==> src/rtl/parity_tx_encoder_if.sv <==
// rtl/parity_tx_encoder_if.sv - valid/ready/data stream bundle used on both sides of the encoder
interface parity_tx_encoder_if #(
  parameter int W = 64
);
  logic         valid;
  logic         ready;
  logic [W-1:0] data;

  modport master (output valid, output data, input ready);
  modport slave  (input valid, input data, output ready);
endinterface

==> src/rtl/parity_tx_encoder.sv <==
// rtl/parity_tx_encoder.sv - appends even/odd parity to each word through a 2-entry FIFO,
// with an armable parity-error injector and transfer counters
module parity_tx_encoder #(
  parameter int DWIDTH = 64,
  parameter int DEPTH  = 2
) (
  input  logic                  clk,
  input  logic                  rst_n,
  input  logic                  en,
  input  logic                  cfg_parity_type,
  parity_tx_encoder_if.slave    in_if,
  parity_tx_encoder_if.master   out_if,
  input  logic                  inj_arm,
  input  logic                  inj_cont,
  input  logic [15:0]           inj_skip,
  input  logic                  inj_stop,
  output logic                  inj_busy,
  output logic                  inj_done,
  output logic [31:0]           word_count,
  output logic [15:0]           inj_count
);

  typedef enum logic [1:0] {
    IDLE   = 2'd0,
    ARMED  = 2'd1,
    INJECT = 2'd2,
    DONE   = 2'd3
  } inj_state_t;

  inj_state_t    state;
  logic [15:0]   skip_cnt;
  logic          mode_cont;

  logic [DWIDTH:0] mem [2];
  logic            wr_ptr;
  logic            rd_ptr;
  logic [1:0]      count;

  logic push;
  logic pop;
  logic flip;
  logic parity;

  // Gating with rst_n keeps in_ready low for the whole reset, not just after the first edge.
  assign in_if.ready  = rst_n && en && (count != 2'(DEPTH));
  assign out_if.valid = (count != 2'd0);
  assign out_if.data  = out_if.valid ? mem[rd_ptr] : '0;

  assign push = in_if.valid && in_if.ready;
  assign pop  = out_if.valid && out_if.ready;

  assign flip   = push && (((state == ARMED) && (skip_cnt == 16'd0)) || (state == INJECT));
  assign parity = (^in_if.data) ^ cfg_parity_type ^ flip;

  assign inj_busy = (state != IDLE);
  assign inj_done = (state == DONE);

  always_ff @(posedge clk or negedge rst_n) begin
    if (!rst_n) begin
      mem[0] <= '0;
      mem[1] <= '0;
      wr_ptr <= 1'b0;
      rd_ptr <= 1'b0;
      count  <= 2'd0;
    end else begin
      if (push) begin
        mem[wr_ptr] <= {parity, in_if.data};
        wr_ptr      <= ~wr_ptr;
      end
      if (pop) begin
        rd_ptr <= ~rd_ptr;
      end
      count <= count + {1'b0, push} - {1'b0, pop};
    end
  end

  always_ff @(posedge clk or negedge rst_n) begin
    if (!rst_n) begin
      word_count <= '0;
      inj_count  <= '0;
    end else begin
      if (pop && (word_count != 32'hFFFF_FFFF)) begin
        word_count <= word_count + 32'd1;
      end
      if (flip) begin
        inj_count <= inj_count + 16'd1;
      end
    end
  end

  // A single-mode flip reaches DONE even if inj_stop lands on the same cycle.
  always_ff @(posedge clk or negedge rst_n) begin
    if (!rst_n) begin
      state     <= IDLE;
      skip_cnt  <= 16'd0;
      mode_cont <= 1'b0;
    end else begin
      case (state)
        IDLE: begin
          if (inj_arm) begin
            skip_cnt  <= inj_skip;
            mode_cont <= inj_cont;
            state     <= ARMED;
          end
        end
        ARMED: begin
          if (push && (skip_cnt == 16'd0) && !mode_cont) begin
            state <= DONE;
          end else if (inj_stop) begin
            state <= IDLE;
          end else if (push) begin
            if (skip_cnt != 16'd0) begin
              skip_cnt <= skip_cnt - 16'd1;
            end else begin
              state <= INJECT;
            end
          end
        end
        INJECT: begin
          if (inj_stop) begin
            state <= IDLE;
          end
        end
        DONE: begin
          state <= IDLE;
        end
        default: begin
          state <= IDLE;
        end
      endcase
    end
  end

endmodule

==> src/flat_wrapper.sv <==
// flat-port wrapper written by rule: the top's interface ports become plain ports
module parity_tx_encoder_flat 
#(
  parameter int DWIDTH = 64,
  parameter int DEPTH  = 2
)
  (clk, rst_n, en, cfg_parity_type, inj_arm, inj_cont, inj_skip, inj_stop, inj_busy, inj_done, word_count, inj_count, in_if_valid, in_if_data, in_if_ready, out_if_valid, out_if_data, out_if_ready);
  parity_tx_encoder_if #(.W(64)) in_if_i ();
  parity_tx_encoder_if #(.W(65)) out_if_i ();
  input  logic clk;
  input  logic rst_n;
  input  logic en;
  input  logic cfg_parity_type;
  input  logic inj_arm;
  input  logic inj_cont;
  input  logic [15:0] inj_skip;
  input  logic inj_stop;
  output logic inj_busy;
  output logic inj_done;
  output logic [31:0] word_count;
  output logic [15:0] inj_count;
  input wire logic [$bits(in_if_i.valid)-1:0] in_if_valid;
  input wire logic [$bits(in_if_i.data)-1:0] in_if_data;
  output wire logic [$bits(in_if_i.ready)-1:0] in_if_ready;
  output wire logic [$bits(out_if_i.valid)-1:0] out_if_valid;
  output wire logic [$bits(out_if_i.data)-1:0] out_if_data;
  input wire logic [$bits(out_if_i.ready)-1:0] out_if_ready;
  assign in_if_i.valid = in_if_valid;
  assign in_if_i.data = in_if_data;
  assign in_if_ready = in_if_i.ready;
  assign out_if_valid = out_if_i.valid;
  assign out_if_data = out_if_i.data;
  assign out_if_i.ready = out_if_ready;
  parity_tx_encoder #(.DWIDTH(DWIDTH), .DEPTH(DEPTH)) u_core (.clk(clk), .rst_n(rst_n), .en(en), .cfg_parity_type(cfg_parity_type), .in_if(in_if_i), .out_if(out_if_i), .inj_arm(inj_arm), .inj_cont(inj_cont), .inj_skip(inj_skip), .inj_stop(inj_stop), .inj_busy(inj_busy), .inj_done(inj_done), .word_count(word_count), .inj_count(inj_count));
endmodule
==> config.mk <==
export PLATFORM = asap7
export DESIGN_NAME = parity_tx_encoder_flat
export DESIGN_NICKNAME = d
export VERILOG_FILES = /design/src/rtl/parity_tx_encoder_if.sv /design/src/rtl/parity_tx_encoder.sv /design/src/flat_wrapper.sv
export SDC_FILE = /design/constraint.sdc
export NUM_CORES = 1
export LEC_CHECK = 0
export BUFFER_PORTS_ARGS = -buffer_cell BUFx4_ASAP7_75t_R
export CORE_MARGIN = 1
export CORE_UTILIZATION = 45
export CORNER = BC
export DETAILED_ROUTE_END_ITERATION = 6
export PLACE_DENSITY = 0.72
export SYNTH_ARGS = -nofsm -noshare
export SYNTH_HDL_FRONTEND = slang
export SYNTH_SLANG_ARGS = --single-unit
==> constraint.sdc <==
# times in ps, capacitances in fF
create_clock -name clk -period 380 [get_ports clk]
set_clock_uncertainty 5 [all_clocks]
set_input_delay 95 -clock clk [delete_from_list [all_inputs] [get_ports clk]]
set_output_delay 95 -clock clk [all_outputs]
set_load 2 [all_outputs]
=== Yosys cells after proc, flatten, opt, wreduce, memory -nomap -nowiden ===
Cells that the tools add are included.

* Register bits after elaboration: 201
* Bits in latches: 0
* Memory bits (writable): 0
* Bits in read-only memories: 0
* Bits of input ports: 89
* Output and inout bits: 117
* Logic and storage cells: 79
* Memories kept: 0

* $add $sub $neg: 5
* Multipliers: 0
* Div/mod/pow operators: 0
* Magnitude comparators: 3
* Eq/ne operators: 13
* Shift-type cells: 0
* Multiplexer cells: 20
* Bitwise operators: 6
* Reduce and logical (&&, ||, !) cells: 22

{| class="wikitable"
|+ Operators with widths
! kind !! number
|-
| $mux 65 || 5
|-
| $bwmux 130 || 1
|-
| $mux 16 || 5
|-
| $demux 65 s1 || 1
|-
| $reduce_xor 64->1 || 1
|-
| $add 32x1->32 const B || 1
|-
| $ne 32x32->1 const B || 1
|-
| $pmux 16 s2 || 1
|-
| $add 16x1->16 const B || 1
|-
| $logic_not 16->1 || 1
|-
| $reduce_bool 16->1 || 1
|-
| $sub 16x1->16 const B || 1
|-
| $mux 2 || 6
|-
| $ne 2x2->1 const B || 6
|-
| $logic_and 1x1->1 || 10
|-
| $pmux 2 s4 || 1
|-
| $reduce_and 6->1 || 1
|-
| $reduce_bool 2->1 || 3
|-
| $eq 2x2->1 const B || 2
|-
| $ge 2x2->1 const B || 2
|-
| $ne 4x3->1 const B || 1
|-
| $ne 4x4->1 const B || 1
|-
| $not 1->2 || 2
|-
| $reduce_and 4->1 || 1
|-
| 11 further kinds || 13
|}

=== Logic depth before layout (Yosys ltp) ===
Gate-level depths: netlist of run 1.

* Word-level depth: 7
* Depth in mapped cells: 10
* Gate-level depth less buffers: 8

=== Worst setup path after synthesis of run 1 ===
OpenSTA, ideal clock, no wires.

* Path type: in2reg
* Start point: in en
* End point: reg u_core.inj_count[13]
* Setup time: 15.3 ps
* Data arrival time: 298.0 ps
* Required time: 359.7 ps
* Path slack: 61.7 ps
* Stages on the path: 8
* Path buffers: 1
* Cells stage by stage: OA211x2 BUFx2 NAND2x2 OR4x2 OR4x1 OR5x1 OR5x1 XNOR2x1

* Cells in the longest elaborated chain, start to end: 4

{| class="wikitable"
|+ Ends and longest elaborated chain
! element !! RTL line !! source
|-
| start, declared || flat_wrapper.sv:12 || <nowiki>input logic en;</nowiki>
|-
| $logic_and 1x1->1 (2 in a row) || parity_tx_encoder.sv:45 || <nowiki>assign in_if.ready = rst_n && en && (count != 2'(DEPTH));</nowiki>
|-
| named net in_if_ready || flat_wrapper.sv:24 || <nowiki>output wire logic [$bits(in_if_i.ready)-1:0] in_if_ready;</nowiki>
|-
| $logic_and 1x1->1 || parity_tx_encoder.sv:49 || <nowiki>assign push = in_if.valid && in_if.ready;</nowiki>
|-
| $logic_and 1x1->1 || parity_tx_encoder.sv:52 || <nowiki>assign flip = push && (((state == ARMED) && (skip_cnt == 16'd0)) || (state == INJECT));</nowiki>
|-
| end signal, assigned || parity_tx_encoder.sv:86 || <nowiki>inj_count <= inj_count + 16'd1;</nowiki>
|-
| end, declared || parity_tx_encoder.sv:20 || <nowiki>output logic [15:0] inj_count</nowiki>
|}

The timed path passes the listed nets, and every way through them passes these cells.
A chain may end at the register's enable or synchronous reset.

=== Worst setup path after layout of run 1 ===
* Start point: reg u_core.count[1]
* End point: out out_if_data[42]

* Cells in the longest elaborated chain, start to end: 2

{| class="wikitable"
|+ Ends and longest elaborated chain
! element !! RTL line !! source
|-
| start, declared || parity_tx_encoder.sv:37 || <nowiki>logic [1:0] count;</nowiki>
|-
| start signal, assigned || parity_tx_encoder.sv:73 || <nowiki>count <= count + {1'b0, push} - {1'b0, pop};</nowiki>
|-
| $reduce_bool 2->1 || parity_tx_encoder.sv:46 || <nowiki>assign out_if.valid = (count != 2'd0);</nowiki>
|-
| $mux 65 || parity_tx_encoder.sv:47 || <nowiki>assign out_if.data = out_if.valid ? mem[rd_ptr] : '0;</nowiki>
|-
| end, declared || flat_wrapper.sv:26 || <nowiki>output wire logic [$bits(out_if_i.data)-1:0] out_if_data;</nowiki>
|}

No other way between the ends.

==> impl_results.md, run 1 <==
- Outcome: completed
- Ys async rst share: 1.00
- Die H: 20.8 um
- RSZ-0062 raised after global routing: false
- DP HPWL: 2410 um
- Num rows: 69
- Clock transition at the registers of the reported paths: around 12 ps
- Clock latency on the worst-skew pair: 73 ps
- Final Max Slew Viols: 0
- Syn Inst Count: between 1000 and 1500
- P&R area growth vs syn: 23.6%
- Largest net degree at the start of global routing: 95
- CP max stage cell: DFFASRHQNx1
- RR Endpoint: u_core.inj_count[13]$_DFFE_PN0P_
- Hold Vio Cnt, Final: 0
- Share of layout cells above drive strength 1: 0.368
- Nets: 1559
- # fillers: ~1900
- Detailed Route Iter0 Violations: 226
- Clock Sinks: 201
- Max VDD drop: 4180 uV
- CP cell instances: NAND2x1 -> BUFx3 -> OA211x2 -> BUFx4
- Commonest cells after routing, fill and taps aside: BUFx4, DFFASRHQNx1, TIEHIx1, AO21x1, INVx1
- H-tree depth: 1
- Wire length on M2: ~1300 um
- Ys Warns: 1
- Total gr overflow: 0
- CP Max Fanout: 38
- Routed length on M3: 1580 um
- Netlist Area Pre-Place: 158 sq um
- Hold Path Depth: 1
- Core area: between 300 and 400 sq um
- Hold path endpoint: u_core.word_count[31]$_DFFE_PN0P_
- Vias in the first global route: 10300
- R2R setup slack: ~66 ps
- Worst-margin pin slew: between 200 and 250 ps
- DRT Pass-1 Iters: 3
- Vias per cell: 6.82
- Worst R2R Start: u_core.skip_cnt[0]$_DFFE_PN0P_
- Most common cell after layout, fill and taps aside: BUFx4
- DIE AREA: roughly 430 sq um
- Relative slew slack: 0.279
- M4 WL post-DR: 381 um
- Final period util: 0.923
- Starting Density: 0.454
- IO Pins: 206
- Sequential area share after synthesis: 0.481
- Crit path required time: approximately 280 ps
- Worst setup EP type: primary output
- Clk buf depth: 3
- Leakage Power: approximately 110 nW
- Drt wl/cell: 2.09 um
- Top FF cell, synth: DFFASRHQNx1
- WL final: ~3400 um
- Chip Width: roughly 21 um
- Final core occ: 0.561
- CTS resizes: 0
- TritonCTS clock tree: built
- Synth cell types: 34
- # DRC: 0
- Final Wtd Congestion: 0.547
- R2R depth: 8
- Num CTS Buffers: 24
- Antenna diodes: 0
- Clk root buf: BUFx4
- Endpoints failing setup: 0
- Global-route wire length before repair: 5350 um
- Post-synthesis area per instance: roughly 0.15 sq um
- Worst hold path type: reg2reg
- Fin crit period: 351 ps
- Critical path data arrival time: 251 ps
- HP Start: u_core.word_count[31]$_DFFE_PN0P_
- Pwr/cell area: 18300 nW/um^2
- Seq cells post-synth: 201
- Crit-path max cell delay: 58 ps
- Cts hold-fix bufs: 0
- Maxcap violations: 0
- GRT Resource Usage Total: 0.0944
- Via count: 11000
- Crit path kind: reg2out
- Routed Antenna Nets: 0
- Max Fclk: between 2 and 3 GHz
- PortBufs: 205
- Postcts setup bufs: 0
- Setup total negative slack: 0 ps
- CP startpoint kind: flip-flop
-- layer usage --
layer,GRT usage,vias to the layer above,part of all wire
M1,-,4103,-
M2,0.229,6134,0.38
M7,0,-,0
M4,0.0318,129,0.11
M5,0.0211,0,0.035
M6,0,0,0
M3,0.182,674,0.47
-- how the worst max path moves through the flow --
stage	from	to	slack, ps	depth (start not counted)
final	u_core.count[1]$_DFF_PN0_	out_if_data[42]	29	4
after global routing	u_core.count[1]$_DFF_PN0_	out_if_data[33]	16	4
after CTS	u_core.rd_ptr$_DFFE_PN0P_	out_if_data[18]	12	4
after detailed placement	rst_n	u_core.inj_count[13]$_DFFE_PN0P_	48	8
after global placement	rst_n	u_core.inj_count[13]$_DFFE_PN0P_	49	8
after floorplan	en	u_core.inj_count[13]$_DFFE_PN0P_	62	8
-- synthesized netlist by cell type (13+ instances only) --
master | n | area, sq um
OA211x2 | 68 | 7.93
NOR2x1 | 74 | 6.47
DFFASRHQNx1 | 201 | 76.2
AO21x1 | 152 | 13.3
OR3x1 | 19 | 1.66
XNOR2x2 | 95 | 15.2
BUFx2 | 60 | 4.37
INVx1 | 128 | 5.60
AND2x2 | 80 | 7.00
NAND2x1 | 84 | 7.35
OAI21x1 | 13 | 1.52
-- flip-flops by register name, indices dropped and copies added, names as in the netlist --
register           count
u_core.count           2
u_core.inj_count      16
u_core.skip_cnt       16
u_core.state           2
u_core.mode_cont       1
u_core.wr_ptr          1
u_core.word_count     32
u_core.rd_ptr          1
u_core.mem           130
-- critical path, delay by kind of cell (launching register included) --
family / cells / cell delay, ps
compound gates: 1 / 41
flops: 1 / 58
simple gates: 1 / 17
buf+inv: 2 / 55
-- power by group --
| group | switching [W] | internal, W | total [W] |
|---|---|---|---|
| sequential | 0.000212 | 0.00117 | 0.00138 |
| clock | 0.000277 | 0.000367 | 0.000644 |
| combinational | 0.000683 | 0.000878 | 0.00156 |
| total | 0.00117 | 0.00241 | 0.00358 |
-- cells by family after synthesis --
logic type | after synthesis | synth area share
simple gates | 313 | 0.179
xor+xnor | 103 | 0.104
other cells | 1 | 0.000276
buf+inv | 189 | 0.0639
flops | 201 | 0.481
compound gates | 270 | 0.171
-- metrics by stage --
stage | total power [W] | hold slack [ps] | setup slack, ps | instance area, sq um | std cells
after floorplan | 0.00255 | 32.8 | 61.7 | 167 | 1277
after global placement | 0.00293 | 34.3 | 49.0 | 190 | 1579
after detailed placement | 0.00294 | 35.8 | 48.0 | 190 | 1579
after CTS | 0.00359 | 33.4 | 11.5 | 196 | 1616
after global routing | 0.00371 | 32.0 | 15.6 | 196 | 1619
final | 0.00358 | 35.3 | 29.4 | 196 | 1619
-- cell type report --
cell class                 instances  area, sq um  area share
multi-input combinational        686         72.2       0.369
clock buffer                      36         5.53      0.0282
inverter                         128         5.60      0.0286
tie                              201         8.79      0.0449
tap                              138         4.02      0.0205
timing repair buffer             228         23.4       0.119
clock inverter                     1       0.0729    0.000372
sequential                       201         76.2       0.389
Note: power is estimated with default switching activity, not from simulation.
==> run 2: changes to the inputs <==
PLACE_DENSITY = 0.75   (was 0.72)
clock period = 311 ps   (was 380 ps; I/O delays follow)
==> run 2 against run 1 <==
  * Global-route usage hardly changed
  * Sequential power rose by 21%
  * Via count is 2.8% higher
  * Count of clock-buffer cells in the layout grew 8
  * Die area did not move
  * Flip-flop and latch count unchanged
  * Core utilization grew 2.0 points
  * First-iteration DRC count increased by 43%
  * Power grew 29%
==> impl_results.md, run 2 (synthesis gave the netlist of run 1 again) <==
- Max VDD drop: approximately 5300 uV
- GRT Resource Usage Total: 0.0943
- Clock Sinks: 201
- RSZ-0062 raised after global routing: true
- Share of layout cells above drive strength 1: 0.385
- Hold slack: 19.9 ps
- Worst-margin pin slew: 294 ps
- Num CTS Buffers: 24
- IO Pins: 206
- Via count: 11400
- Endpoints failing setup: 0
- Total gr overflow: 0
- Final Max Slew Viols: 0
- Post-DP Area: 191 sq um
- Largest net degree at the start of global routing: 118
- Antenna diodes: 0
- Core area: approximately 350 sq um
- Inst Count DP: 1594
- PortBufs: 205
- Pwr/cell area: 22700 nW/um^2
- Biggest regs: u_core.mem: 130 flops, u_core.word_count: 32 flops
- # fillers: approximately 1800
- Multi-input gate area: between 70 and 80 sq um
- Vias in the first global route: 10500
- Largest register FFs: 130
- CP Max Fanout: 32
- Clk buf depth: 3
- WL final: between 3000 and 4000 um
- Chip Width: 20.8 um
- DRT Pass-1 Iters: 4
- Global-route wire length before repair: 5360 um
- Relative slew slack: 0.0822
- Share of total power in combinational logic: 0.447
- Commonest cells after routing, fill and taps aside: DFFASRHQNx1, TIEHIx1, BUFx4, AO21x1, INVx1
- Max Fclk: 3.24 GHz
- Routed Antenna Nets: 0
- Nets: 1593
- Vias per cell: 6.84
- Worst hold path type: in2reg
- Critical path data arrival time: 226 ps
- P&R area growth vs syn: 28.1%
- Fin crit period: 309 ps
- Pwr Total: 0.00461 W
- Crit path required time: 228 ps
- Final Wtd Congestion: 0.550
- DIE AREA: ~430 sq um
- Num rows: 69
- Clk root buf: BUFx4
- DP HPWL: around 2500 um
- Final Cell Area: 203 sq um
- Clock transition at the registers of the reported paths: between 10 and 15 ps
- Hold Vio Cnt, Final: 0
- Post-route insts no fill: 1660
- Crit path kind: reg2out
- Leakage Power: 114 nW
- Reg area: about 76 sq um
- Reg power frac: 0.363
- Detailed Route Iter0 Violations: 324
- Starting Density: 0.454
- Clk pwr share: 0.190
- TritonCTS clock tree: built
- # DRC: 0
- Die H: 20.8 um
- CP startpoint kind: flip-flop
- NetSw: 0.00149 W
- Maxcap violations: 0
- H-tree depth: 1
- Drt wl/cell: 2.12 um
- Net Sw Frac: 0.322
- Largest Register: u_core.mem
- Internal power: 0.00312 W
- Cts hold-fix bufs: 0
- Clock latency on the worst-skew pair: roughly 71 ps
- Worst setup EP type: primary output
- Outcome: completed
- Final period util: 0.992
- Final core occ: 0.581
-- run 2: cell types whose count changed in the layout (fill, tap and decap cells not counted), sizes merged --
cell / previous run / this run
BUF: 264 / 305
INV: 129 / 128
NAND2: 85 / 86
-- run 2: cell type report --
type / count / area share
Sequential cell: 201 / 0.375
Inverter: 128 / 0.0276
Timing Repair Buffer: 261 / 0.145
Clock buffer: 44 / 0.0324
Tie cell: 201 / 0.0433
Tap cell: 138 / 0.0198
Multi-Input combinational cell: 687 / 0.357
-- run 2: final timing paths --
check,slack (ps),cells past startpoint,to,startpoint
worst min register to register,35,1,u_core.word_count[31]$_DFFE_PN0P_,u_core.word_count[31]$_DFFE_PN0P_
min in group asynchronous,25,2,u_core.mem[40]$_DFFE_PN0P_,rst_n
worst max-delay path,2,5,out_if_data[56],u_core.rd_ptr$_DFFE_PN0P_
worst max register to register,11,10,u_core.inj_count[15]$_DFFE_PN0P_,u_core.count[0]$_DFF_PN0_
max in group asynchronous,114,3,u_core.word_count[29]$_DFFE_PN0P_,rst_n
worst min-delay path,20,2,u_core.skip_cnt[15]$_DFFE_PN0P_,inj_skip[15]
-- run 2: metrics by stage --
stage	setup TNS, ps	worst slack (ps)
after floorplan	0	9.97
after global placement	0	13.5
after detailed placement	0	8.88
after CTS	0	0.0702
after global routing	-92.5	-4.89
final	0	2.36
-- run 2: critical path, cell delays in order, from the launching register on --
cell and delay (ps):
DFFASRHQNx1 45, BUFx6f 19, BUFx10 23, NAND2x1 15, OA211x2 21, BUFx4 19
-- run 2: power by group through the flow --
stage,Sequential (W),Clock [W],Combinational [W]
after floorplan,0.00167,0,0.00145
after global placement,0.00169,0,0.00190
after detailed placement,0.00170,0,0.00191
after CTS,0.00167,0.000880,0.00195
after global routing,0.00169,0.000916,0.00215
final,0.00167,0.000875,0.00206
-- run 2: repair_timing --
| action | CTS | global route |
|---|---|---|
| resized for setup | 8 | 91 |
| pin swaps | 0 | 20 |
| endpoints found under the setup margin | 64 | 62 |
| gates cloned | 0 | 8 |
| setup buffers | 5 | 9 |
-- run 2: per-layer routing --
| metal | GRT usage | routed length [um] | up-vias | share of wire |
|---|---|---|---|---|
| M3 | 0.187 | 1680 | 784 | 0.48 |
| M6 | 0 | 0 | 0 | 0 |
| M2 | 0.224 | 1280 | 6258 | 0.36 |
| M7 | 0 | 0 | - | 0 |
| M5 | 0.0244 | 138 | 0 | 0.039 |
| M1 | - | - | 4177 | - |
| M4 | 0.0271 | 427 | 131 | 0.12 |
==> run 3: changes to the inputs <==
PLACE_DENSITY = 0.72   (was 0.75)
clock period = 365 ps   (was 311 ps; I/O delays follow)
==> run 3 against run 2 <==
  * Global-route usage is essentially flat
  * Critical endpoint is now out_if_data[9]
  * First-iteration DRC count is 38% lower
  * Die area unchanged
==> impl_results.md, run 3 (synthesis gave the netlist of run 1 again) <==
- Worst-margin pin slew: 171 ps
- Nets: 1561
- Commonest cells after routing, fill and taps aside: BUFx4, DFFASRHQNx1, TIEHIx1, AO21x1, INVx1
- CTS resizes: 0
- Final Wtd Congestion: roughly 0.55
- Hold Vio Cnt, Final: 0
- IO Pins: between 200 and 250
- Final Max Slew Viols: 0
- DIE AREA: ~430 sq um
- Max VDD drop: 4560 uV
- RSZ-0062 raised after global routing: false
- Share of total power in combinational logic: 0.429
- Clk pwr share: 0.192
- Multi-input gate area: ~72 sq um
- Vias in the first global route: 10400
- Drt wl/cell: 2.08 um
- Reg area: 76.2 sq um
- Antenna diodes: 0
- Global-route wire length before repair: approximately 5300 um
- RR Endpoint: u_core.inj_count[13]$_DFFE_PN0P_
- Routed Antenna Nets: 0
- Detailed Route Iter0 Violations: between 200 and 250
- Crit path kind: reg2out
- Crit path required time: approximately 270 ps
- Pwr/cell area: 19200 nW/um^2
- Post-route insts no fill: 1627
- Inst Count DP: 1580
- Num rows: 69
- Largest register FFs: between 100 and 150
- # fillers: 1875
- Reg power frac: 0.379
- Worst hold path type: in2async
- CP startpoint kind: flip-flop
- Clock transition at the registers of the reported paths: 12 ps
- Cts hold-fix bufs: 0
- NetSw: about 0.0012 W
- Final core occ: 0.564
- Clk buf depth: 3
- Core area: approximately 350 sq um
- Share of layout cells above drive strength 1: 0.371
- Biggest regs: u_core.mem: 130 flops, u_core.word_count: 32 flops
- Clk root buf: BUFx4
- Leakage Power: 107 nW
- Clock latency on the worst-skew pair: 71 ps
- Critical path data arrival time: 252 ps
- GRT Resource Usage Total: 0.0940
- WL final: 3380 um
- Via count: approximately 11000
- H-tree depth: 1
- Max Fclk: around 2.9 GHz
- Clock Sinks: 201
- Most common cell after layout, fill and taps aside: BUFx4
- Fin crit period: around 350 ps
- Endpoints failing setup: 0
- TritonCTS clock tree: built
- Net Sw Frac: 0.325
- # DRC: 0
- R2R depth: 8
- P&R area growth vs syn: 24.2%
- Starting Density: 0.454
- CP Max Fanout: 66
- Die H: ~21 um
- Internal power: 0.00256 W
- Postcts setup bufs: 0
- PortBufs: 205
- Outcome: completed
- Relative slew slack: 0.465
- R2R setup slack: between 40 and 50 ps
- Largest Register: u_core.mem
- Worst R2R Start: u_core.skip_cnt[0]$_DFFE_PN0P_
- Largest net degree at the start of global routing: 116
- Total gr overflow: 0
- Num CTS Buffers: 25
- Maxcap violations: 0
- Chip Width: 20.8 um
- Final period util: 0.954
- Worst setup EP type: primary output
- Setup total negative slack: 0 ps
- Vias per cell: 6.79
- Hold slack: about 11 ps
- DP HPWL: 2380 um
- DRT Pass-1 Iters: 4
==> run 3: cell types whose count changed in the layout (fill, tap and decap cells not counted), moves of 5 or more <==
cell,previous run,this run
BUFx12f,5,0
BUFx3,31,13
BUFx4,165,208
BUFx4f,21,0
BUFx6f,39,11
==> run 3: worst max-delay path by stage <==
stage | from | end | cells past startpoint
finish | u_core.count[1]$_DFF_PN0_ | out_if_data[9] | 4
global route | u_core.count[1]$_DFF_PN0_ | out_if_data[18] | 4
CTS | u_core.rd_ptr$_DFFE_PN0P_ | out_if_data[18] | 4
detailed placement | rst_n | u_core.inj_count[13]$_DFFE_PN0P_ | 8
global placement | rst_n | u_core.inj_count[13]$_DFFE_PN0P_ | 8
floorplan | en | u_core.inj_count[13]$_DFFE_PN0P_ | 8
==> run 3: final cells by class <==
class / instances / area share
Clock buffer: 42 / 0.0316
Clock inverter: 2 / 0.000815
Inverter: 128 / 0.0284
Multi-Input combinational cell: 686 / 0.367
Sequential cell: 201 / 0.387
Tap cell: 138 / 0.0204
Tie cell: 201 / 0.0447
Timing Repair Buffer: 229 / 0.120
==> run 3: critical path, stage by stage, from the launching register on <==
cell         delay, ps
DFFASRHQNx1         59
NAND2x1             15
BUFx6f              28
OA211x2             43
BUFx4               20
==> run 3: power groups by stage <==
stage	clock (W)	combinational [W]	sequential, W
final	0.000727	0.00162	0.00144
after detailed placement	0	0.00160	0.00147
after floorplan	0	0.00124	0.00142
after global placement	0	0.00159	0.00146
after global routing	0.000767	0.00170	0.00145
after CTS	0.000736	0.00161	0.00145
==> run 3: per-stage QoR <==
stage	setup WS [ps]	power [W]	cell area [sq um]
after detailed placement	31.0	0.00306	190
after global routing	4.79	0.00392	197
after global placement	32.8	0.00305	190
after floorplan	50.5	0.00266	167
after CTS	1.55	0.00379	197
final	16.7	0.00379	197
==> run 3: per-layer routing <==
metal | vias to the layer above | share of wire | track usage | routed length, um
M7 | - | 0 | 0 | 0
M6 | 0 | 0.00089 | 0 | 3
M5 | 2 | 0.033 | 0.0199 | 111
M4 | 124 | 0.12 | 0.0327 | 390
M3 | 655 | 0.47 | 0.183 | 1590
M2 | 6163 | 0.38 | 0.227 | 1280
M1 | 4111 | - | - | -
